Note: the PDK is modified. The flow below ran on IHP SG13G2 with a modified .lib file, in which the cells' delays, pin capacitances and power were randomly rescaled. The results are therefore not those of the original IHP SG13G2. The other PDK files (.lef, .gds, wire RC) are unchanged.

===== src/rtl/tone_pkg.sv =====
// Shared types and constants for the tone/duration playback path.
// Note overflows are half-period counts at 50 MHz (50e6 / (2*f)).
package tone_pkg;

   localparam int W_DEF     = 28;
   localparam int CNT_W_DEF = 8;

   typedef enum logic [1:0] {
      ST_IDLE  = 2'd0,
      ST_PLAY  = 2'd1,
      ST_PAUSE = 2'd2,
      ST_GAP   = 2'd3
   } state_e;

   localparam logic [W_DEF-1:0] REST_FREQ = '0;

   localparam logic [W_DEF-1:0] F3 = 28'd143172;
   localparam logic [W_DEF-1:0] G3 = 28'd127551;
   localparam logic [W_DEF-1:0] A3 = 28'd113636;
   localparam logic [W_DEF-1:0] B3 = 28'd101239;
   localparam logic [W_DEF-1:0] C4 = 28'd95556;
   localparam logic [W_DEF-1:0] D4 = 28'd85131;
   localparam logic [W_DEF-1:0] E4 = 28'd75843;
   localparam logic [W_DEF-1:0] F4 = 28'd71586;
   localparam logic [W_DEF-1:0] G4 = 28'd63776;

   // Beat lengths in clock cycles (120 bpm quarter note = 0.5 s).
   localparam logic [W_DEF-1:0] BEAT_E = 28'd12500000;
   localparam logic [W_DEF-1:0] BEAT_Q = 28'd25000000;
   localparam logic [W_DEF-1:0] BEAT_H = 28'd50000000;

endpackage


===== src/rtl/tone_timer_ctrl_tone_divider.sv =====
// Square-wave generator: toggles tone every freq cycles while enabled.
// clr resets phase and output; mute forces the output low but keeps the count.
module tone_divider
   import tone_pkg::*;
#(
   parameter int W = W_DEF
) (
   input  logic         clk,
   input  logic         rst_n,
   input  logic         en,
   input  logic         clr,
   input  logic         mute,
   input  logic [W-1:0] freq,
   output logic         tone_out
);

   logic [W-1:0] tone_cnt_q, tone_cnt_d;
   logic         tone_q, tone_d;

   // Next phase count and toggle; a zero freq (rest) never toggles.
   always_comb begin
      tone_cnt_d = tone_cnt_q;
      tone_d     = tone_q;
      if (clr) begin
         tone_cnt_d = '0;
         tone_d     = 1'b0;
      end else if (mute) begin
         tone_d = 1'b0;
      end else if (en && freq != '0) begin
         if (tone_cnt_q == freq - W'(1)) begin
            tone_cnt_d = '0;
            tone_d     = ~tone_q;
         end else begin
            tone_cnt_d = tone_cnt_q + W'(1);
         end
      end
   end

   // Phase counter and toggle registers.
   always_ff @(posedge clk) begin
      if (!rst_n) begin
         tone_cnt_q <= '0;
         tone_q     <= 1'b0;
      end else begin
         tone_cnt_q <= tone_cnt_d;
         tone_q     <= tone_d;
      end
   end

   assign tone_out = tone_q;

endmodule


===== src/rtl/tone_timer_ctrl.sv =====
// Note playback controller: accepts one note at a time (half-period, duration),
// drives the speaker tone, times the note and pulses done in its last cycle.
// Optional build macro ARTIC_GAP_EN inserts a silent GAP_CYCLES gap after
// every note; without it back-to-back notes are seamless.
module tone_timer_ctrl
   import tone_pkg::*;
#(
   parameter int W          = W_DEF,
   parameter int GAP_CYCLES = 2500000,
   parameter int CNT_W      = CNT_W_DEF
) (
   input  logic             Clk_in,
   input  logic             Rst_n_in,
   input  logic             Play_in,
   input  logic             Stop_in,
   input  logic             Note_valid_in,
   output logic             Note_ready_out,
   input  logic [W-1:0]     Freq_in,
   input  logic [W-1:0]     Temp_in,
   output logic             Tone_out,
   output logic             Note_done_out,
   output logic             Busy_out,
   output logic [CNT_W-1:0] Note_cnt_out
);

`ifdef ARTIC_GAP_EN
   localparam bit GAP_EN = 1'b1;
`else
   localparam bit GAP_EN = 1'b0;
`endif
   localparam int GAP_W = (GAP_CYCLES > 1) ? $clog2(GAP_CYCLES) : 1;

   state_e           state_q, state_d;
   logic [W-1:0]     freq_q, freq_d;
   logic [W-1:0]     dur_q, dur_d;
   logic [CNT_W-1:0] cnt_q, cnt_d;
   logic [GAP_W-1:0] gap_q, gap_d;
   logic             accept, done;
   logic             div_en, div_clr, div_mute;

   // Ready is combinational so a new note can load in the done cycle.
   assign Note_ready_out = !Stop_in && Play_in &&
                           (state_q == ST_IDLE ||
                            (!GAP_EN && state_q == ST_PLAY && dur_q == '0));
   assign accept = Note_valid_in && Note_ready_out;

   // Next-state, counters and divider controls; Stop overrides everything.
   always_comb begin
      state_d  = state_q;
      freq_d   = freq_q;
      dur_d    = dur_q;
      cnt_d    = cnt_q;
      gap_d    = gap_q;
      done     = 1'b0;
      div_en   = 1'b0;
      div_clr  = 1'b0;
      div_mute = 1'b0;
      if (Stop_in) begin
         state_d = ST_IDLE;
         dur_d   = '0;
         cnt_d   = '0;
         gap_d   = '0;
         div_clr = 1'b1;
      end else begin
         unique case (state_q)
            ST_IDLE: ;
            ST_PLAY: begin
               if (!Play_in) begin
                  // This cycle still counts as sounding; freeze from next cycle.
                  state_d  = ST_PAUSE;
                  div_mute = 1'b1;
                  if (dur_q != '0) dur_d = dur_q - W'(1);
               end else if (dur_q == '0) begin
                  done    = 1'b1;
                  cnt_d   = cnt_q + CNT_W'(1);
                  div_clr = 1'b1;
                  if (GAP_EN) begin
                     state_d = ST_GAP;
                     gap_d   = GAP_W'(GAP_CYCLES - 1);
                  end else begin
                     state_d = ST_IDLE;
                  end
               end else begin
                  dur_d  = dur_q - W'(1);
                  div_en = 1'b1;
               end
            end
            ST_PAUSE: if (Play_in) state_d = ST_PLAY;
            ST_GAP: begin
               if (Play_in) begin
                  if (gap_q == '0) state_d = ST_IDLE;
                  else             gap_d   = gap_q - GAP_W'(1);
               end
            end
            default: state_d = ST_IDLE;
         endcase
         if (accept) begin
            freq_d  = Freq_in;
            dur_d   = (Temp_in == '0) ? '0 : Temp_in - W'(1);
            div_clr = 1'b1;
            state_d = ST_PLAY;
         end
      end
   end

   // Controller state registers.
   always_ff @(posedge Clk_in) begin
      if (!Rst_n_in) begin
         state_q <= ST_IDLE;
         freq_q  <= '0;
         dur_q   <= '0;
         cnt_q   <= '0;
         gap_q   <= '0;
      end else begin
         state_q <= state_d;
         freq_q  <= freq_d;
         dur_q   <= dur_d;
         cnt_q   <= cnt_d;
         gap_q   <= gap_d;
      end
   end

   tone_divider #(.W(W)) u_div (
      .clk      (Clk_in),
      .rst_n    (Rst_n_in),
      .en       (div_en),
      .clr      (div_clr),
      .mute     (div_mute),
      .freq     (freq_q),
      .tone_out (Tone_out)
   );

   assign Note_done_out = done;
   assign Busy_out      = (state_q != ST_IDLE);
   assign Note_cnt_out  = cnt_q;

endmodule

===== config.mk =====
export PLATFORM = ihp-sg13g2
export DESIGN_NAME = tone_timer_ctrl
export DESIGN_NICKNAME = d
export VERILOG_FILES = /design/src/rtl/tone_pkg.sv /design/src/rtl/tone_timer_ctrl_tone_divider.sv /design/src/rtl/tone_timer_ctrl.sv
export SDC_FILE = /design/constraint.sdc
export NUM_CORES = 1
export LEC_CHECK = 0
export ABC_AREA = 1
export CORE_UTILIZATION = 35
export DETAILED_ROUTE_END_ITERATION = 16
export DONT_BUFFER_PORTS = 1
export GPL_ROUTABILITY_DRIVEN = 0
export LIB_FILES = /design/modified/sg13g2_stdcell_typ_1p20V_25C.lib
export PLACE_DENSITY = 0.61
export SKIP_LAST_GASP = 1
export SYNTH_ARGS = -nofsm -noshare
export SYNTH_HDL_FRONTEND = slang
export SYNTH_SLANG_ARGS = --single-unit

===== constraint.sdc =====
create_clock -name Clk_in -period 5.7 [get_ports Clk_in]
set_clock_uncertainty 0.05 [all_clocks]
set_input_delay 0.57 -clock Clk_in [delete_from_list [all_inputs] [get_ports Clk_in]]
set_output_delay 0.57 -clock Clk_in [all_outputs]
set_load 0.02 [all_outputs]

===== ihp-sg13g2_excerpts/config.mk =====
# Some lines of ihp-sg13g2/config.mk
# The design's config.mk overrides what is set with ?=.
export DONT_USE_CELLS += \
sg13g2_lgcp_1 \
sg13g2_sighold \
sg13g2_slgcp_1 \
sg13g2_dfrbp_2
export IO_PLACER_V ?= Metal2
export IO_PLACER_H ?= Metal3
export MIN_ROUTING_LAYER    ?= Metal2
export MAX_ROUTING_LAYER    ?= Metal5

===== ihp-sg13g2_excerpts/tech.lef =====
# Some lines of ihp-sg13g2/lef/sg13g2_tech.lef
LAYER Metal2
  TYPE ROUTING ;
  DIRECTION VERTICAL ;
  PITCH 0.48 ;
  WIDTH 0.20 ;
END Metal2
LAYER Metal3
  TYPE ROUTING ;
  DIRECTION HORIZONTAL ;
  PITCH 0.42 ;
  WIDTH 0.20 ;
END Metal3
LAYER Metal4
  TYPE ROUTING ;
  DIRECTION VERTICAL ;
  PITCH 0.48 ;
  WIDTH 0.20 ;
END Metal4
LAYER Metal5
  TYPE ROUTING ;
  DIRECTION HORIZONTAL ;
  PITCH 0.42 ;
  WIDTH 0.20 ;
END Metal5
# Some lines of ihp-sg13g2/lef/sg13g2_stdcell.lef
SITE CoreSite
  CLASS CORE ;
  SIZE 0.48 BY 3.78 ;
END CoreSite

===== ihp-sg13g2_excerpts/setRC.tcl =====
# Some lines of ihp-sg13g2/setRC.tcl
# kohm/um and pF/um, for estimates until the routed wires are extracted.
set_layer_rc -layer Metal2 -resistance 2.53519E-03 -capacitance 1.69121E-04
set_layer_rc -layer Metal3 -resistance 1.54329E-03 -capacitance 1.82832E-04
set_layer_rc -layer Metal4 -resistance 6.31424E-04 -capacitance 1.66454E-04
set_layer_rc -layer Metal5 -resistance 6.84051E-04 -capacitance 8.57431E-05
set_wire_rc -signal -resistance 2.07259E-03 -capacitance 1.73072E-04
set_wire_rc -clock -resistance 2.48603E-03 -capacitance 1.44812E-04

===== ihp-sg13g2_excerpts/modified/cells.lib =====
/* modified .lib: these are not the original PDK's values */
/* An excerpt, not the whole library; the values are the modified ones that the flow read. Cells:
   for some kinds of gate, the type with the most total area after synthesis of the first run. It
   also covers part of the worst setup path after synthesis of the first run. Some of that path's
   arcs have their delay table, with only the index points near the path's slews and loads. Further
   tables are examples, with their first few index points only. Everything else is left out. */
/* /design/modified/sg13g2_stdcell_typ_1p20V_25C.lib (modified) */
library (sg13g2_stdcell_typ_1p20V_25C) {
  delay_model : table_lookup;
  capacitive_load_unit (1,pf);
  leakage_power_unit : "1pW";
  time_unit : "1ns";
  voltage_unit : "1V";
  input_threshold_pct_fall : 50;
  input_threshold_pct_rise : 50;
  nom_voltage : 1.2;
  output_threshold_pct_fall : 50;
  output_threshold_pct_rise : 50;
  slew_lower_threshold_pct_fall : 20;
  slew_lower_threshold_pct_rise : 20;
  slew_upper_threshold_pct_fall : 80;
  slew_upper_threshold_pct_rise : 80;
  power_lut_template (POWER_7x7ds1) {
    variable_1 : input_transition_time;
    variable_2 : total_output_net_capacitance;
  }
  lu_table_template (TIMING_DELAY_7x7ds1) {
    variable_1 : input_net_transition;
    variable_2 : total_output_net_capacitance;
  }
  power_lut_template (passive_POWER_7x1ds1) {
    variable_1 : input_transition_time;
  }
  cell (sg13g2_a21oi_1) {
    area : 9.072;
    cell_leakage_power : 105.319;
    pin (Y) {
      direction : "output";
      function : "!((A1*A2)+B1)";
      max_capacitance : 0.3;
      timing () {
        related_pin : "A1";
        timing_sense : negative_unate;
        timing_type : combinational;
        cell_fall (TIMING_DELAY_7x7ds1) {
          index_1 ("0.0186, 0.0966");
          index_2 ("0.001, 0.0234");
          values ( \
            "0.0454103, 0.154419", \
            "0.0789275, 0.20273" \
          );
        }
      }
      internal_power () {
        related_pin : "B1";
        rise_power (POWER_7x7ds1) {
          index_1 ("0.0186, 0.0966, 0.174");
          index_2 ("0.001, 0.0234, 0.039");
          values ( \
            "0.00200635, 0.00240666, 0.00236973", \
            "0.00195317, 0.00218401, 0.00222698", \
            "0.00209094, 0.00211552, 0.00216876" \
          );
        }
      }
    }
    pin (A1) {
      direction : "input";
      capacitance : 0.00247141;
      rise_capacitance : 0.00244845;
      fall_capacitance : 0.00249437;
    }
    pin (A2) {
      direction : "input";
      capacitance : 0.00250058;
      rise_capacitance : 0.00253857;
      fall_capacitance : 0.00246259;
    }
    pin (B1) {
      direction : "input";
      capacitance : 0.0023602;
      rise_capacitance : 0.00241802;
      fall_capacitance : 0.00230239;
    }
  }
  cell (sg13g2_and2_1) {
    area : 9.072;
    cell_leakage_power : 129.353;
    pin (X) {
      direction : "output";
      function : "(A*B)";
      max_capacitance : 0.3;
      timing () {
        related_pin : "A";
        timing_sense : positive_unate;
        timing_type : combinational;
        cell_rise (TIMING_DELAY_7x7ds1) {
          index_1 ("0.0186, 0.0966, 0.174");
          index_2 ("0.001, 0.0234, 0.039");
          values ( \
            "0.0662975, 0.135082, 0.178785", \
            "0.0984872, 0.168245, 0.211872", \
            "0.119611, 0.190195, 0.234048" \
          );
        }
      }
    }
    pin (A) {
      direction : "input";
      capacitance : 0.00292394;
      rise_capacitance : 0.00292603;
      fall_capacitance : 0.00292185;
    }
    pin (B) {
      direction : "input";
      capacitance : 0.00291654;
      rise_capacitance : 0.00297792;
      fall_capacitance : 0.00285515;
    }
  }
  cell (sg13g2_buf_4) {
    area : 14.5152;
    cell_leakage_power : 290.124;
    pin (X) {
      direction : "output";
      function : "A";
      max_capacitance : 1.2;
      timing () {
        related_pin : "A";
        timing_sense : positive_unate;
        timing_type : combinational;
        cell_fall (TIMING_DELAY_7x7ds1) {
          index_1 ("0.0966, 0.174");
          index_2 ("0.001, 0.0936, 0.156");
          values ( \
            "0.169737, 0.280593, 0.341062", \
            "0.211692, 0.326096, 0.38651" \
          );
        }
      }
    }
    pin (A) {
      direction : "input";
      capacitance : 0.00351704;
      rise_capacitance : 0.00366624;
      fall_capacitance : 0.00336785;
    }
  }
  cell (sg13g2_dfrbpq_1) {
    area : 48.9888;
    cell_leakage_power : 479.885;
    pin (Q) {
      direction : "output";
      function : "IQ";
      max_capacitance : 0.3;
      timing () {
        related_pin : "CLK";
        timing_sense : non_unate;
        timing_type : rising_edge;
        cell_rise (TIMING_DELAY_7x7ds1) {
          index_1 ("0.0186, 0.0966");
          index_2 ("0.001, 0.0234, 0.039");
          values ( \
            "0.221963, 0.31461, 0.376118", \
            "0.275314, 0.368777, 0.43045" \
          );
        }
      }
    }
    pin (CLK) {
      direction : "input";
      capacitance : 0.00216035;
      rise_capacitance : 0.00231609;
      fall_capacitance : 0.00197865;
      internal_power () {
        rise_power (passive_POWER_7x1ds1) {
          index_1 ("0.0186, 0.0966");
          values ( \
            "0.00927931, 0.00895482" \
          );
        }
      }
    }
    pin (D) {
      direction : "input";
      capacitance : 0.0011073;
      rise_capacitance : 0.00109943;
      fall_capacitance : 0.00111518;
    }
    pin (RESET_B) {
      direction : "input";
      capacitance : 0.00396759;
      rise_capacitance : 0.00397534;
      fall_capacitance : 0.00396114;
    }
    ff (IQ,IQN) {
      clear : "RESET_B'";
      clocked_on : "CLK";
      next_state : "D";
    }
  }
  cell (sg13g2_inv_1) {
    area : 5.4432;
    cell_leakage_power : 59.853;
    pin (Y) {
      direction : "output";
      function : "!(A)";
      max_capacitance : 0.3;
    }
    pin (A) {
      direction : "input";
      capacitance : 0.00229396;
      rise_capacitance : 0.00233536;
      fall_capacitance : 0.00225257;
    }
  }
  cell (sg13g2_inv_4) {
    area : 10.8864;
    pin (Y) {
      direction : "output";
      function : "!(A)";
      max_capacitance : 1.2;
      timing () {
        related_pin : "A";
        timing_sense : negative_unate;
        timing_type : combinational;
        cell_rise (TIMING_DELAY_7x7ds1) {
          index_1 ("0.0186, 0.0966");
          index_2 ("0.001, 0.0936, 0.156");
          values ( \
            "0.018381, 0.0928506, 0.140598", \
            "0.0341726, 0.139506, 0.189101" \
          );
        }
      }
    }
    pin (A) {
      direction : "input";
      capacitance : 0.00897688;
      rise_capacitance : 0.00913784;
      fall_capacitance : 0.00881584;
    }
  }
  cell (sg13g2_nand2_1) {
    area : 7.2576;
    cell_leakage_power : 86.1203;
    pin (Y) {
      direction : "output";
      function : "!(A*B)";
      max_capacitance : 0.3;
    }
    pin (A) {
      direction : "input";
      capacitance : 0.00297251;
      rise_capacitance : 0.00301547;
      fall_capacitance : 0.00292955;
    }
    pin (B) {
      direction : "input";
      capacitance : 0.00306746;
      rise_capacitance : 0.00318891;
      fall_capacitance : 0.00294601;
    }
  }
  cell (sg13g2_nand4_1) {
    area : 10.8864;
    pin (Y) {
      direction : "output";
      function : "!(A*B*C*D)";
      max_capacitance : 0.3;
      timing () {
        related_pin : "A";
        timing_sense : negative_unate;
        timing_type : combinational;
        cell_fall (TIMING_DELAY_7x7ds1) {
          index_1 ("0.0966, 0.174");
          index_2 ("0.001, 0.0234");
          values ( \
            "0.104105, 0.336876", \
            "0.127129, 0.378431" \
          );
        }
      }
    }
    pin (A) {
      direction : "input";
      capacitance : 0.00295716;
      rise_capacitance : 0.00298954;
      fall_capacitance : 0.00292477;
    }
    pin (B) {
      direction : "input";
      capacitance : 0.00310065;
      rise_capacitance : 0.00320019;
      fall_capacitance : 0.0030011;
    }
    pin (C) {
      direction : "input";
      capacitance : 0.00311994;
      rise_capacitance : 0.00323257;
      fall_capacitance : 0.00300731;
    }
    pin (D) {
      direction : "input";
      capacitance : 0.00308932;
      rise_capacitance : 0.00321491;
      fall_capacitance : 0.00296374;
    }
  }
  cell (sg13g2_nor2_1) {
    area : 7.2576;
    cell_leakage_power : 63.8511;
    pin (Y) {
      direction : "output";
      function : "!(A+B)";
      max_capacitance : 0.3;
      timing () {
        related_pin : "A";
        timing_sense : negative_unate;
        timing_type : combinational;
        cell_rise (TIMING_DELAY_7x7ds1) {
          index_1 ("0.0186, 0.0966");
          index_2 ("0.001, 0.0234");
          values ( \
            "0.0536933, 0.221334", \
            "0.0839816, 0.261171" \
          );
        }
      }
      timing () {
        related_pin : "B";
        timing_sense : negative_unate;
        timing_type : combinational;
        cell_rise (TIMING_DELAY_7x7ds1) {
          index_1 ("0.0186, 0.0966, 0.174, 0.3294, 0.6408");
          index_2 ("0.001, 0.0234");
          values ( \
            "0.0453679, 0.214892", \
            "0.0746474, 0.260081", \
            "0.090463, 0.302655", \
            "0.112047, 0.377428", \
            "0.141105, 0.489804" \
          );
        }
      }
    }
    pin (A) {
      direction : "input";
      capacitance : 0.003588;
      rise_capacitance : 0.00355437;
      fall_capacitance : 0.00362163;
    }
    pin (B) {
      direction : "input";
      capacitance : 0.00344449;
      rise_capacitance : 0.00353147;
      fall_capacitance : 0.0033575;
    }
  }
  cell (sg13g2_nor2_2) {
    area : 10.8864;
    pin (Y) {
      direction : "output";
      function : "!(A+B)";
      max_capacitance : 0.3;
      timing () {
        related_pin : "B";
        timing_sense : negative_unate;
        timing_type : combinational;
        cell_rise (TIMING_DELAY_7x7ds1) {
          index_1 ("0.0186, 0.0966");
          index_2 ("0.001, 0.0234, 0.039");
          values ( \
            "0.039758, 0.127126, 0.185568", \
            "0.0660287, 0.17055, 0.230304" \
          );
        }
      }
    }
    pin (A) {
      direction : "input";
      capacitance : 0.00684792;
      rise_capacitance : 0.00679397;
      fall_capacitance : 0.00690187;
    }
    pin (B) {
      direction : "input";
      capacitance : 0.0066131;
      rise_capacitance : 0.00678632;
      fall_capacitance : 0.00643986;
    }
  }
  cell (sg13g2_o21ai_1) {
    area : 9.072;
    cell_leakage_power : 193.759;
    pin (Y) {
      direction : "output";
      function : "!((A1+A2)*B1)";
      max_capacitance : 0.3;
      timing () {
        related_pin : "A1";
        timing_sense : negative_unate;
        timing_type : combinational;
        cell_rise (TIMING_DELAY_7x7ds1) {
          index_1 ("0.0186, 0.0966, 0.174");
          index_2 ("0.001, 0.0234, 0.039");
          values ( \
            "0.0634994, 0.212446, 0.314435", \
            "0.0905809, 0.24323, 0.345488", \
            "0.10819, 0.269577, 0.372209" \
          );
        }
      }
      internal_power () {
        related_pin : "B1";
        rise_power (POWER_7x7ds1) {
          index_1 ("0.0186, 0.0966, 0.174");
          index_2 ("0.001, 0.0234, 0.039");
          values ( \
            "0.00181245, 0.00236207, 0.00235391", \
            "0.00164831, 0.00210947, 0.00215118", \
            "0.001807, 0.00195466, 0.00210059" \
          );
        }
      }
    }
    pin (A1) {
      direction : "input";
      capacitance : 0.00354013;
      rise_capacitance : 0.00363739;
      fall_capacitance : 0.00344287;
    }
    pin (A2) {
      direction : "input";
      capacitance : 0.00350763;
      rise_capacitance : 0.00370392;
      fall_capacitance : 0.00331134;
    }
    pin (B1) {
      direction : "input";
      capacitance : 0.00337011;
      rise_capacitance : 0.0034646;
      fall_capacitance : 0.00327562;
    }
  }
  cell (sg13g2_or4_1) {
    area : 14.5152;
    cell_leakage_power : 126.591;
    pin (X) {
      direction : "output";
      function : "(A+B+C+D)";
      max_capacitance : 0.3;
      timing () {
        related_pin : "A";
        timing_sense : positive_unate;
        timing_type : combinational;
        cell_rise (TIMING_DELAY_7x7ds1) {
          index_1 ("0.0186, 0.0966, 0.174");
          index_2 ("0.001, 0.0234, 0.039");
          values ( \
            "0.114159, 0.231853, 0.306525", \
            "0.186965, 0.304399, 0.379097", \
            "0.237274, 0.356796, 0.431222" \
          );
        }
      }
    }
    pin (A) {
      direction : "input";
      capacitance : 0.00251021;
      rise_capacitance : 0.00252299;
      fall_capacitance : 0.00249744;
    }
    pin (B) {
      direction : "input";
      capacitance : 0.00242224;
      rise_capacitance : 0.00245628;
      fall_capacitance : 0.0023882;
    }
    pin (C) {
      direction : "input";
      capacitance : 0.00239046;
      rise_capacitance : 0.00243991;
      fall_capacitance : 0.00234102;
    }
    pin (D) {
      direction : "input";
      capacitance : 0.00231082;
      rise_capacitance : 0.00241197;
      fall_capacitance : 0.00220967;
    }
  }
  cell (sg13g2_tiehi) {
    area : 7.2576;
    cell_leakage_power : 58.6468;
    pin (L_HI) {
      direction : "output";
      function : "1";
    }
  }
  cell (sg13g2_xnor2_1) {
    area : 14.5152;
    cell_leakage_power : 202.558;
    pin (Y) {
      direction : "output";
      function : "!(A^B)";
      max_capacitance : 0.3;
      timing () {
        related_pin : "A";
        timing_sense : non_unate;
        timing_type : combinational;
        cell_rise (TIMING_DELAY_7x7ds1) {
          index_1 ("0.0186, 0.0966, 0.174");
          index_2 ("0.001, 0.0234");
          values ( \
            "0.0592917, 0.203192", \
            "0.0893122, 0.238255", \
            "0.107961, 0.26854" \
          );
        }
      }
    }
    pin (A) {
      direction : "input";
      capacitance : 0.00444121;
      rise_capacitance : 0.00446743;
      fall_capacitance : 0.00441499;
    }
    pin (B) {
      direction : "input";
      capacitance : 0.00401976;
      rise_capacitance : 0.00403659;
      fall_capacitance : 0.00400294;
    }
  }
}

(results with the modified .lib)
After elaboration in Yosys (flattened, before gate mapping)
Cells that the tools add are included.

Input port bits: 61. Output and inout port bits: 12. Flip-flop bits (word level): 117. Logic and storage cells: 89.

$add $sub $neg: 6. Reduce and logical (&&, ||, !) cells: 30. Eq/ne operators: 13. Multiplexer cells: 27. Bitwise operators: 5.

Operators by type and width (count): two-way mux 28 bit (7); subtractor 28 x 1 -> 28 bit (second input constant) (3); logical NOT 28 bit (2); nonzero test 28 bit (2); adder 28 x 1 -> 28 bit (second input constant) (1); equality test 28 bit (1); logical NOT 22 bit (1); subtractor 22 x 1 -> 22 bit (second input constant) (1); two-way mux 1 bit (14); != test 3 bit (second input constant) (4); two-way mux 2 bit (5); AND reduction 5 bit (2); AND reduction 3 bit (3); adder 8 x 1 -> 8 bit (second input constant) (1); != test 2 bit (second input constant) (3); one-hot mux 2 bit (3 select lines) (1); AND reduction 2 bit (3); nonzero test 3 bit (2); OR reduction 3 bit (2); logical AND 1 bit (5); NOT 1 bit (5); equality test 2 bit (second input constant) (2); != test 4 x 3 -> 1 bit (second input constant) (1); nonzero test 2 bit (2); other kinds (7) (8).

Depth between registers and ports, before layout
Gate-level depths: netlist of the first run.

Depth after elaboration: 8. Mapped depth: 31. Depth with buffers taken out: 30.

Modules after synthesis
Synthesis of the first run repeated with hierarchy kept, for this count alone.

Cells, all modules: 1017. Area total of the unflattened synthesis: 13950.7 um^2.

Modules (own cells, without submodules): tone_timer_ctrl (area an instance 9249.5 um^2, seq. area each 4311.0 um^2, cells each 660, instances 1); tone_divider (area an instance 4701.1 um^2, seq. area each 1420.7 um^2, cells each 357, instances 1).

Least setup slack after synthesis of the first run
Ideal clock, no wire load.

Path type: input to register. Start point: input Temp_in[0]. End point: register dur_q[13]. Stages on the path: 28. Data required time: 5.473 ns. Arrival time: 3.783 ns. Buffers on the path: 2. Setup time: 0.177 ns. Setup slack: 1.690 ns. Path through: nor2_1 nand3_1 nor2_1 nand2_2 nor2_1 nand2_2 nor2_2 nand2_2 nor2_2 nand2b_2 nor2_1 nand2_2 nor2_1 nand2_2 nor2_1 nand2_2 nor2_1 nand2b_1 nor2_1 nand3_1 nor2_1 nand4_1 buf_4 inv_4 buf_2 a22oi_1 a21oi_2 a21oi_1.

Cells in the longest elaborated chain, start to end: 3. Elaborated cells on any way between the ends: 4. Classes of those cells: add/sub: 1; mux: 2; reduce/logical: 1.

RTL lines: start: declaration (RTL line tone_timer_ctrl.sv:19) `input logic [W-1:0] Temp_in,`; subtractor 28 x 1 -> 28 bit / logical NOT 28 bit (equally long branches) (RTL line tone_timer_ctrl.sv:99) `dur_d = (Temp_in == '0) ? '0 : Temp_in - W'(1);`; two-way mux 28 bit * (RTL line tone_timer_ctrl.sv:99); two-way mux 28 bit * (RTL line tone_timer_ctrl.sv:97) `if (accept) begin`; end signal: assignment (RTL line tone_timer_ctrl.sv:117) `dur_q <= dur_d;`; end: declaration (RTL line tone_timer_ctrl.sv:35) `logic [W-1:0] dur_q, dur_d;`.

Every way passes the cells marked *; elsewhere a longest branch is shown, timed or not. A chain may end at the register's enable or synchronous reset.

Worst setup path in the final report of the first run
Start point: register dur_q[0]. End point: register freq_q[22].

Cells in the longest elaborated chain, start to end: 6.

RTL lines: logical NOT 28 bit (RTL line tone_timer_ctrl.sv:44) `(!GAP_EN && state_q == ST_PLAY && dur_q == '0));`; logical AND 1 bit (RTL line tone_timer_ctrl.sv:44); logical OR 1 bit (RTL line tone_timer_ctrl.sv:43) `(state_q == ST_IDLE ||`; logical AND 1 bit (RTL line tone_timer_ctrl.sv:42) `assign Note_ready_out = !Stop_in && Play_in &&`; named net Note_ready_out (RTL line tone_timer_ctrl.sv:17) `output logic Note_ready_out,`; logical AND 1 bit (RTL line tone_timer_ctrl.sv:45) `assign accept = Note_valid_in && Note_ready_out;`; AND reduction 2 bit (no line); end signal: assignment (RTL line tone_timer_ctrl.sv:116) `freq_q <= freq_d;`; end: declaration (RTL line tone_timer_ctrl.sv:34) `logic [W-1:0] freq_q, freq_d;`.

The timed path passes the listed nets, and every way through them passes these cells.

Cells and area after synthesis of the first run, for the excerpt's cell types
Cells by type: dfrbpq_1 (count 117, total area 5731.7 um^2); a21oi_1 (count 110, total area 997.9 um^2); o21ai_1 (count 102, total area 925.3 um^2); xnor2_1 (count 60, total area 870.9 um^2); nand2_1 (count 99, total area 718.5 um^2); inv_1 (count 130, total area 707.6 um^2); nor2_1 (count 67, total area 486.3 um^2); nor2_2 (count 23, total area 250.4 um^2); buf_4 (count 13, total area 188.7 um^2); nand4_1 (count 16, total area 174.2 um^2); and2_1 (count 15, total area 136.1 um^2); inv_4 (count 2, total area 21.8 um^2); or4_1 (count 1, total area 14.5 um^2); tiehi (count 1, total area 7.3 um^2); types not in the excerpt (19) (count 211, total area 2359.2 um^2); total (count 967, total area 13590.4 um^2).

Worst setup path after synthesis of the first run, arc by arc
Ideal clock, no wire load.

Path type: input to register. Input arrival: 0.5700 ns.

Arcs: nor2_1 (pins A->Y, edge in and out fall->rise, input slew 0.0000 ns, fanout 3, output load 0.0095 pF, cell delay 0.1091 ns); nand3_1 (pins A->Y, edge in and out rise->fall, input slew 0.1202 ns, fanout 3, output load 0.0093 pF, cell delay 0.1639 ns); nor2_1 (pins B->Y, edge in and out fall->rise, input slew 0.1417 ns, fanout 2, output load 0.0082 pF, cell delay 0.1484 ns); nand2_2 (pins A->Y, edge in and out rise->fall, input slew 0.1334 ns, fanout 3, output load 0.0088 pF, cell delay 0.0963 ns); nor2_1 (pins B->Y, edge in and out fall->rise, input slew 0.0721 ns, fanout 2, output load 0.0082 pF, cell delay 0.1234 ns); nand2_2 (pins A->Y, edge in and out rise->fall, input slew 0.1195 ns, fanout 3, output load 0.0119 pF, cell delay 0.1035 ns); nor2_2 (pins B->Y, edge in and out fall->rise, input slew 0.0797 ns, fanout 2, output load 0.0082 pF, cell delay 0.0927 ns); nand2_2 (pins A->Y, edge in and out rise->fall, input slew 0.0791 ns, fanout 3, output load 0.0119 pF, cell delay 0.0898 ns); nor2_2 (pins B->Y, edge in and out fall->rise, input slew 0.0715 ns, fanout 2, output load 0.0082 pF, cell delay 0.0895 ns); nand2b_2 (pins B->Y, edge in and out rise->fall, input slew 0.0775 ns, fanout 3, output load 0.0088 pF, cell delay 0.0793 ns); nor2_1 (pins B->Y, edge in and out fall->rise, input slew 0.0614 ns, fanout 2, output load 0.0082 pF, cell delay 0.1187 ns); nand2_2 (pins A->Y, edge in and out rise->fall, input slew 0.1174 ns, fanout 3, output load 0.0088 pF, cell delay 0.0922 ns); (+4 left out); nor2_1 (pins B->Y, edge in and out fall->rise, input slew 0.0839 ns, fanout 1, output load 0.0032 pF, cell delay 0.0881 ns); nand2b_1 (pins B->Y, edge in and out rise->fall, input slew 0.0744 ns, fanout 3, output load 0.0088 pF, cell delay 0.1134 ns); nor2_1 (pins B->Y, edge in and out fall->rise, input slew 0.0865 ns, fanout 3, output load 0.0084 pF, cell delay 0.1310 ns); nand3_1 (pins A->Y, edge in and out rise->fall, input slew 0.1239 ns, fanout 4, output load 0.0132 pF, cell delay 0.1994 ns); nor2_1 (pins B->Y, edge in and out fall->rise, input slew 0.1789 ns, fanout 2, output load 0.0067 pF, cell delay 0.1455 ns); nand4_1 (pins A->Y, edge in and out rise->fall, input slew 0.1268 ns, fanout 1, output load 0.0034 pF, cell delay 0.1384 ns); buf_4 (pins A->X, edge in and out fall->fall, input slew 0.1140 ns, fanout 5, output load 0.0217 pF, cell delay 0.2042 ns); inv_4 (pins A->Y, edge in and out fall->rise, input slew 0.0589 ns, fanout 5, output load 0.0142 pF, cell delay 0.0394 ns); buf_2 (pins A->X, edge in and out rise->rise, input slew 0.0321 ns, fanout 10, output load 0.0252 pF, cell delay 0.1696 ns); a22oi_1 (pins B2->Y, edge in and out rise->fall, input slew 0.1062 ns, fanout 1, output load 0.0048 pF, cell delay 0.0930 ns); a21oi_2 (pins A1->Y, edge in and out fall->rise, input slew 0.0877 ns, fanout 1, output load 0.0024 pF, cell delay 0.0794 ns); a21oi_1 (pins A1->Y, edge in and out rise->fall, input slew 0.0521 ns, fanout 1, output load 0.0011 pF, cell delay 0.0604 ns).

Arrival time: 3.7830 ns. Data required time: 5.4730 ns. Setup slack: 1.6899 ns.

(results with the modified .lib)
==> impl_metrics.json, run 1 <==
{
  "nWellTaps": 0,
  "tightest_slew_ps": 498.1,
  "finalHoldViolations": 0,
  "final_area_um2": 16410,
  "path_max_fanout": 8,
  "clk_pin_slew_ps": 40,
  "fin_nets": 1252,
  "synth_cells": 967,
  "ctsHtreeMaxLevel": 5,
  "clock_latency_ps": 680,
  "start_kind": "register",
  "drc": 0,
  "die_w_um": 232.1,
  "power_uw": 2601,
  "setup_viol": 0,
  "grt_antenna_before_repair": 0,
  "vias": 6343,
  "ys_types": 33,
  "irDropWorstVdd_mv": 3.037,
  "grt-ovfl-total": 0,
  "area_delta_synth_final_pct": 20.74,
  "rows": 51,
  "cts_max_path_buffers": 3,
  "powerDensity_nw_per_um2": 158.5,
  "drv_slew": 0,
  "globalRouteTotalUtil_pct": 6.128,
  "worst-setup-path-type": "reg -> reg",
  "fin_setup_tns_ps": 0,
  "ys_top_cells_by_count": "inv_1, dfrbpq_1, a21oi_1",
  "worstPathArrival_ps": 5690,
  "cap_viol_max_count": 0,
  "crit_buf_inv": 4,
  "antenna_cells": 0,
  "die-area_um2": 53850,
  "cp_slowest_cell": "dlygate4sd3_1",
  "syn_avg_cell_area_um2": 14.06,
  "numCtsBuffers": 49,
  "fmax_mhz": 190.6,
  "first_global_vias": 6471,
  "portBuffers": 0,
  "rr_worst_depth": 28,
  "outcome": "complete, but fails checks",
  "syn_area_um2": 13590,
  "grt_max_degree": 28,
  "drive_gt1_share_pct": 10.33,
  "netlist_top_cells_area": "dfrbpq_1, a21oi_1, o21ai_1",
  "holdWs_ps": 76.43,
  "rsz0062_at_grt": "yes",
  "yosys.cell_count.top_type": "inv_1",
  "grt_pass1_wl_um": 39280,
  "yosys_most_used_dff": "dfrbpq_1",
  "hold_class": "in -> reg",
  "initial_core_util_pct": 35.82,
  "cpMostUsedCell": "nor2_2",
  "detailed_place_hpwl_um": 18510,
  "crit_path_end_kind": "register",
  "pin_count": 73,
  "tritoncts": "built",
  "place_area_um2": 14240,
  "fp.dieH_um": 232.1,
  "drt_iter0_drc": 291,
  "timing.final.crit_period_ps": 5247,
  "first_pass_iters": 5,
  "detail-route-antenna-nets": 0,
  "required_ps": 6140,
  "crit_family": "simple AND/OR/NAND/NOR gates",
  "clkSinkCount": 117,
  "crit_cells": 28,
  "viasPerCell": 5.286,
  "final_cells": 1200,
  "synth_top_area_share_pct": 42.17,
  "routed_wl_um": 24390,
  "p_leak_uw": 1.425,
  "dp.cells": 1098,
  "relSlewSlack_pct": 80.13,
  "ys_seq_area_share_pct": 42.17,
  "core_um2": 37940,
  "drv_fanout": 1,
  "fin_crit_sh_pct": 92.05,
  "root_buffer": "buf_8",
  "ys_seq_elements": 117,
  "yosysWarningCount": 1,
  "violations": "max-fanout violations",
  "hold_depth": 2,
  "avgRoutedWirePerCell_um": 20.33,
  "cpPeakStageDelay_ps": 690,
  "synth_area_leader_cell": "dfrbpq_1"
}
## final cells by class
class	instances	area (um^2)
flip-flops and latches	117	5732
clock buffers	49	1504
clock inverters	11	59.88
fillers	2365	21530
repair buffers	100	1031
inverters	136	758.4
tie cells	117	849.1
multi-input cells	670	6477
## layout by cell type, fill, tap and decap left out, types with 33 or more instances in the layout
cell type  Yosys  layout
nor2_1        67      67
a21oi_1      110     110
dfrbpq_1     117     117
buf_1         14      62
nand2_1       99      99
tiehi          1     117
a22oi_1       34      34
xnor2_1       60      60
o21ai_1      102     102
buf_8          5      33
inv_1        130     141
## registers in the layout, summed over array words and instances (netlist names)
signal and flops:
u_div.tone_out 1, u_div.tone_cnt_q 28, freq_q 28, state_q 2, Note_cnt_out 8, gap_q 22, dur_q 28
## final timing paths
| path | from | to | slack, ps |
|---|---|---|---|
| max | dur_q[0]$_SDFFE_PP0P_ | freq_q[22]$_SDFFE_PN0P_ | 450 |
| min | Freq_in[15] | freq_q[15]$_SDFFE_PN0P_ | 80 |
| max reg2reg | dur_q[0]$_SDFFE_PP0P_ | freq_q[22]$_SDFFE_PN0P_ | 450 |
| min reg2reg | gap_q[21]$_SDFFE_PP0P_ | gap_q[21]$_SDFFE_PP0P_ | 340 |
## where the power goes
part	total (uW)	internal, uW	switching [uW]
clock	1450	1150	299
combinational	200	91.5	108
sequential	953	947	6.33
total	2600	2190	414
## per-layer routing
metal	part of all wire, %	track usage [%]	routed length (um)
Metal2	58	15.81	14070
Metal4	1.6	0	390
Metal3	41	9.378	9930
Metal5	0	0	0
## through the flow
stage | worst slack [ps] | utilization [%]
global placement | 711.9 | 37.54
detailed placement | 614.6 | 37.54
floorplan | 1690 | -
finish | 453.2 | 43.26
global route | -57.90 | 43.26
CTS | 39.27 | 42.91
## what timing repair did
item                                   CTS  global route
resized for setup                        0             6
endpoints found under the hold margin   29             2
setup buffers                            0             7
hold buffers                            29             2
setup endpoints to repair                0            12
## logic make-up after synthesis
| family | Yosys count | share of synthesized area [%] |
|---|---|---|
| and+or+nand+nor | 339 | 21.80 |
| AOI/OAI and AO/OA | 264 | 18.69 |
| buffers and inverters | 179 | 10.12 |
| DFF | 117 | 42.17 |
| xor gates and xnor gates | 67 | 7.156 |
| other | 1 | 0.05340 |
No activity file was read; power rests on OpenSTA's default activity.
==> run 2, diff against run 1 <==
ABC_AREA = not set   (was 1)
SETUP_SLACK_MARGIN = 0.3   (was not set)
SYNTH_HIERARCHICAL = 1   (was not set)
(results with the modified .lib)
==> impl_metrics.json, run 2 <==
{
  "root_buffer": "buf_8",
  "p_leak_uw": 1.591,
  "antenna_cells": 0,
  "hold_class": "in -> reg",
  "clk_pin_slew_ps": 40,
  "die-area_um2": 56580,
  "synth_compound_area_share_pct": 9.848,
  "cts_max_path_buffers": 3,
  "grt_pass1_wl_um": 42570,
  "violations": "max-fanout violations",
  "hold_buffers": 3,
  "area_delta_synth_final_pct": 13.28,
  "fin_setup_tns_ps": 0,
  "tightest_slew_ps": 654.4,
  "drc": 0,
  "clkPwrFrac_pct": 56.8,
  "swShare_pct": 15.78,
  "drt_iter0_drc": 364,
  "synth_cells": 916,
  "netlist_top_cells_area": "dfrbpq_1, mux2_1, xor2_1",
  "synth_xor_area_share_pct": 8.062,
  "routed_wl_um": 27000,
  "core_um2": 40580,
  "switching_power_uw": 403.1,
  "relSlewSlack_pct": 73.90,
  "tritoncts": "built",
  "fmax_mhz": 247.0,
  "globalRouteTotalUtil_pct": 6.304,
  "worst-setup-path-type": "reg -> reg",
  "detailed_place_hpwl_um": 20530,
  "fp.dieH_um": 237.9,
  "yosysWarningCount": 4,
  "avgRoutedWirePerCell_um": 25.40,
  "fin_nets": 1115,
  "outcome": "complete, but fails checks",
  "post_cts_resized": 0,
  "ctsHtreeMaxLevel": 5,
  "required_ps": 6170,
  "rows": 53,
  "clkSinkCount": 117,
  "drv_slew": 0,
  "path_max_fanout": 8,
  "finalHoldViolations": 0,
  "ys_types": 36,
  "powerDensity_nw_per_um2": 156.6,
  "yosys.cell_count.top_type": "dfrbpq_1",
  "vias": 6548,
  "detail-route-antenna-nets": 0,
  "setup_viol": 0,
  "drv_fanout": 1,
  "ys_top_cells_by_count": "dfrbpq_1, nor2_1, nor3_1",
  "viasPerCell": 6.160,
  "die_w_um": 237.9,
  "first_pass_iters": 4,
  "grt_antenna_before_repair": 0,
  "cap_viol_max_count": 0,
  "grt_max_degree": 29,
  "synth_top_area_share_pct": 39.79,
  "nWellTaps": 0,
  "synth_area_leader_cell": "dfrbpq_1",
  "internal_power_uw": 2150,
  "initial_core_util_pct": 35.50,
  "synth_comb_area_leader": "simple AND/OR/NAND/NOR gates",
  "first_global_vias": 6689,
  "timing.final.crit_period_ps": 4049,
  "syn_avg_cell_area_um2": 15.73,
  "grt-ovfl-total": 0,
  "clock_latency_ps": 680,
  "start_kind": "register",
  "rsz0062_at_grt": "no",
  "seq_power_share_pct": 37.2,
  "yosys_most_used_dff": "dfrbpq_1",
  "ys_seq_area_share_pct": 39.79,
  "fin_crit_sh_pct": 71.03,
  "cts_setup_buffers": 0,
  "numCtsBuffers": 49,
  "drive_gt1_share_pct": 7.526,
  "ys_seq_elements": 117,
  "power_uw": 2555,
  "pin_count": 73,
  "layout_common_cells": "dfrbpq_1, tiehi, nor2_1",
  "irDropWorstVdd_mv": 4.967,
  "worstPathArrival_ps": 4520,
  "combPwrFrac_pct": 5.9,
  "muxShareOfSynthArea_pct": 4.787,
  "crit_path_end_kind": "register",
  "syn_area_um2": 14400,
  "reg_top3": "dur_q x28, freq_q x28, u_div/tone_cnt_q x28",
  "portBuffers": 0,
  "synth-simple-area-share_pct": 30.60
}
-- run 2: cell count changes after synthesis, sizes merged, moves of 40 or more --
cell,previous run,this run
nor3,14,59
o21ai,102,33
nor4,2,42
nand2,110,42
a21oi,121,52
inv,136,23
-- run 2: cell type report --
cell class / instances / area, um^2
clock buffer: 49 / 1504
clock inverter: 11 / 59.88
fill: 2553 / 24260
inverter: 23 / 125.2
multi-input combinational: 700 / 7677
sequential: 117 / 5732
tie: 117 / 849.1
timing repair buffer: 46 / 370.1
-- run 2: cells by family (layout without fill, tap and decap cells) --
logic type	Yosys count	after routing
AOI/OAI and AO/OA	127	127
xor gates and xnor gates	80	80
buffers and inverters	97	129
DFF	117	117
muxes	38	38
other	2	117
and+or+nand+nor	455	455
-- run 2: final timing paths --
check                                       startpoint  cells past startpoint                      end  slack, ps
worst max-delay path             dur_q[2]$_SDFFE_PP0P_                      9  freq_q[25]$_SDFFE_PN0P_       1650
worst min-delay path                          Rst_n_in                      2   gap_q[13]$_SDFFE_PP0P_         40
worst max register to register   dur_q[2]$_SDFFE_PP0P_                      9  freq_q[25]$_SDFFE_PN0P_       1650
worst min register to register  dur_q[27]$_SDFFE_PP0P_                      2   dur_q[27]$_SDFFE_PP0P_        360
-- run 2: power by group through the flow --
stage / Sequential [uW] / Clock [uW] / Combinational, uW
after global routing: 952 / 1520 / 170
final: 951 / 1450 / 152
after detailed placement: 964 / 0 / 145
after floorplan: 959 / 0 / 140
after CTS: 951 / 1470 / 150
after global placement: 963 / 0 / 145
-- run 2: layer usage --
| layer | wire length [um] | track usage (%) | share of wire (%) | vias up |
|---|---|---|---|---|
| Metal1 | - | - | - | 3506 |
| Metal2 | 14930 | 16.08 | 55 | 2955 |
| Metal3 | 11510 | 9.800 | 43 | 87 |
| Metal4 | 551 | 0 | 2.0 | 0 |
| Metal5 | 0 | 0 | 0 | - |
-- run 2: per-stage QoR --
stage               setup slack [ps]  utilization (%)  cell area (um^2)  hold slack [ps]  std cells
floorplan                       2621                -             15240            314.7       1031
global placement                1824            36.10             14650            336.8        994
detailed placement              1713            36.10             14650            342.4        994
CTS                             1674            40.08             16260            1.506       1057
global route                    1342            40.21             16320            2.232       1063
finish                          1651            40.21             16320            41.20       1063
-- run 2: worst max-delay path, stage by stage, from the launching register on --
cell and delay, ps:
dfrbpq_1 290, nor4_1 360, nand4_1 590, or3_1 590, a21oi_1 410, buf_1 370
buf_1 400, buf_1 450, mux2_1 290, and2_1 80
==> run 3, diff against run 2 <==
PLACE_DENSITY = 0.63   (was 0.61)
clock period = 3.3 ns   (was 5.7 ns; I/O delays follow)
(results with the modified .lib)
==> impl_metrics.json, run 3 (synthesis gave the netlist of run 2 again) <==
{
  "outcome": "complete, but fails checks",
  "violations": "max-fanout violations",
  "drive_gt1_share_pct": 11.47,
  "globalRouteTotalUtil_pct": 6.793,
  "hp-start": "Temp_in[24]",
  "routed_wl_um": 30070,
  "powerDensity_nw_per_um2": 251.3,
  "drv_fanout": 1,
  "drt_iter0_drc": 416,
  "setup_viol": 0,
  "hold_depth": 4,
  "grt_pass1_wl_um": 46060,
  "pin_count": 73,
  "r2r_setup_slack_ps": 430,
  "first_global_vias": 7096,
  "cts_max_path_buffers": 3,
  "p_leak_uw": 1.501,
  "avgRoutedWirePerCell_um": 25.35,
  "grt_max_degree": 32,
  "clk_pin_slew_ps": 40,
  "drv_slew": 0,
  "first_pass_iters": 4,
  "crit_path_end_kind": "output pin",
  "viasPerCell": 6.137,
  "finalHoldViolations": 0,
  "detail-route-antenna-nets": 0,
  "fin_nets": 1238,
  "holdPathEnd": "dur_q[24]$_SDFFE_PP0P_",
  "layout_common_cells": "tiehi, dfrbpq_1, buf_1",
  "timing.rr.end": "freq_q[7]$_SDFFE_PN0P_",
  "clkSinkCount": 117,
  "core_um2": 40580,
  "timing.final.crit_period_ps": 2978,
  "irDropWorstVdd_mv": 4.872,
  "reg_top3": "dur_q x28, freq_q x28, u_div/tone_cnt_q x28",
  "path_cells": "or4_1 > or4_1 > buf_8 > nor4_2 > buf_8 > nor2b_2",
  "drc": 0,
  "grt-ovfl-total": 0,
  "ctsHtreeMaxLevel": 5,
  "rows": 53,
  "nWellTaps": 0,
  "fmax_mhz": 335.8,
  "startpoint": "dur_q[16]$_SDFFE_PP0P_",
  "detailed_place_hpwl_um": 20970,
  "relSlewSlack_pct": 78.86,
  "fin_setup_tns_ps": 0,
  "worstPathArrival_ps": 2600,
  "cp_slowest_cell": "or4_1",
  "required_ps": 2920,
  "numCtsBuffers": 49,
  "worst-setup-path-type": "reg -> out",
  "portBuffers": 0,
  "hold_class": "in -> reg",
  "start_kind": "register",
  "path_max_fanout": 3,
  "die-area_um2": 56580,
  "area_delta_synth_final_pct": 26.72,
  "antenna_cells": 0,
  "fin_crit_sh_pct": 90.23,
  "fp.dieH_um": 237.9,
  "final_common_cell": "tiehi",
  "tritoncts": "built",
  "tightest_slew_ps": 530.0,
  "clock_latency_ps": 700,
  "r2r-start": "dur_q[16]$_SDFFE_PP0P_",
  "rr_worst_depth": 8,
  "rsz0062_at_grt": "yes",
  "initial_core_util_pct": 35.50,
  "die_w_um": 237.9,
  "vias": 7279,
  "cap_viol_max_count": 0,
  "grt_antenna_before_repair": 0,
  "root_buffer": "buf_8",
  "power_uw": 4586,
  "cpPeakStageDelay_ps": 430
}
## run 3: changes by cell type in the layout (fill, tap and decap cells not counted), moves of 2 or more
cell / previous run / this run
buf_1: 42 / 75
buf_2: 0 / 9
buf_4: 0 / 3
buf_8: 33 / 45
dfrbpq_1: 117 / 107
dfrbpq_2: 0 / 10
dlygate4sd3_1: 4 / 69
nor2b_1: 20 / 17
nor2b_2: 0 / 3
nor3_1: 59 / 57
nor3_2: 0 / 2
nor4_1: 33 / 22
nor4_2: 9 / 20
## run 3: area by class of cell
class | instances | area (um^2)
inverter | 23 | 125.2
sequential | 117 | 5750
tie | 117 | 849.1
clock inverter | 11 | 59.88
multi-input combinational | 700 | 7840
timing repair buffer | 169 | 2125
fill | 2419 | 22330
clock buffer | 49 | 1504
## run 3: critical path, delay by kind of cell, from the launching register on
family,cells,cell delay (ps)
buffers and inverters,2,440
and+or+nand+nor,4,1210
DFF,1,270
## run 3: where the power goes
| group | switching [uW] | internal (uW) |
|---|---|---|
| clock network | 534 | 1990 |
| logic | 196 | 224 |
| registers | 17.8 | 1630 |
| total | 747 | 3840 |
## run 3: metrics by stage
step | hold WS, ps | std cells | cell area (um^2) | util (%) | worst slack [ps]
floorplan | 314.7 | 1031 | 15250 | - | 299.5
global placement | 336.5 | 1010 | 14800 | 36.47 | 116.3
detailed placement | 341.9 | 1010 | 14800 | 36.47 | 68.60
CTS | 13.82 | 1139 | 17500 | 43.13 | 213.4
global route | 16.86 | 1186 | 18250 | 44.98 | 150.5
finish | 38.97 | 1186 | 18250 | 44.98 | 322.3
## run 3: worst max-delay path by stage
stage | slack [ps] | cells past startpoint | endpoint
after floorplan | 300 | 14 | u_div/tone_cnt_q[9]$_SDFFE_PP0P_
after global placement | 120 | 9 | u_div/tone_cnt_q[10]$_SDFFE_PP0P_
after detailed placement | 70 | 9 | u_div/tone_cnt_q[10]$_SDFFE_PP0P_
after CTS | 210 | 6 | Note_done_out
after global routing | 150 | 6 | Note_done_out
final | 320 | 6 | Note_done_out
## run 3: metal layers
metal / part of all wire, % / wire length, um / global-route usage [%]
Metal2: 56 / 16850 / 17.97
Metal3: 41 / 12270 / 10.06
Metal4: 3.2 / 954 / 0
Metal5: 0 / 0 / 0
## run 3: what timing repair did
action | in CTS | in global routing
gates cloned | 0 | 0
pin swaps | 5 | 25
resized for setup | 11 | 56
setup endpoints to repair | 41 | 48
hold buffers | 66 | 3
endpoints found under the hold margin | 64 | 2
setup buffers | 3 | 40
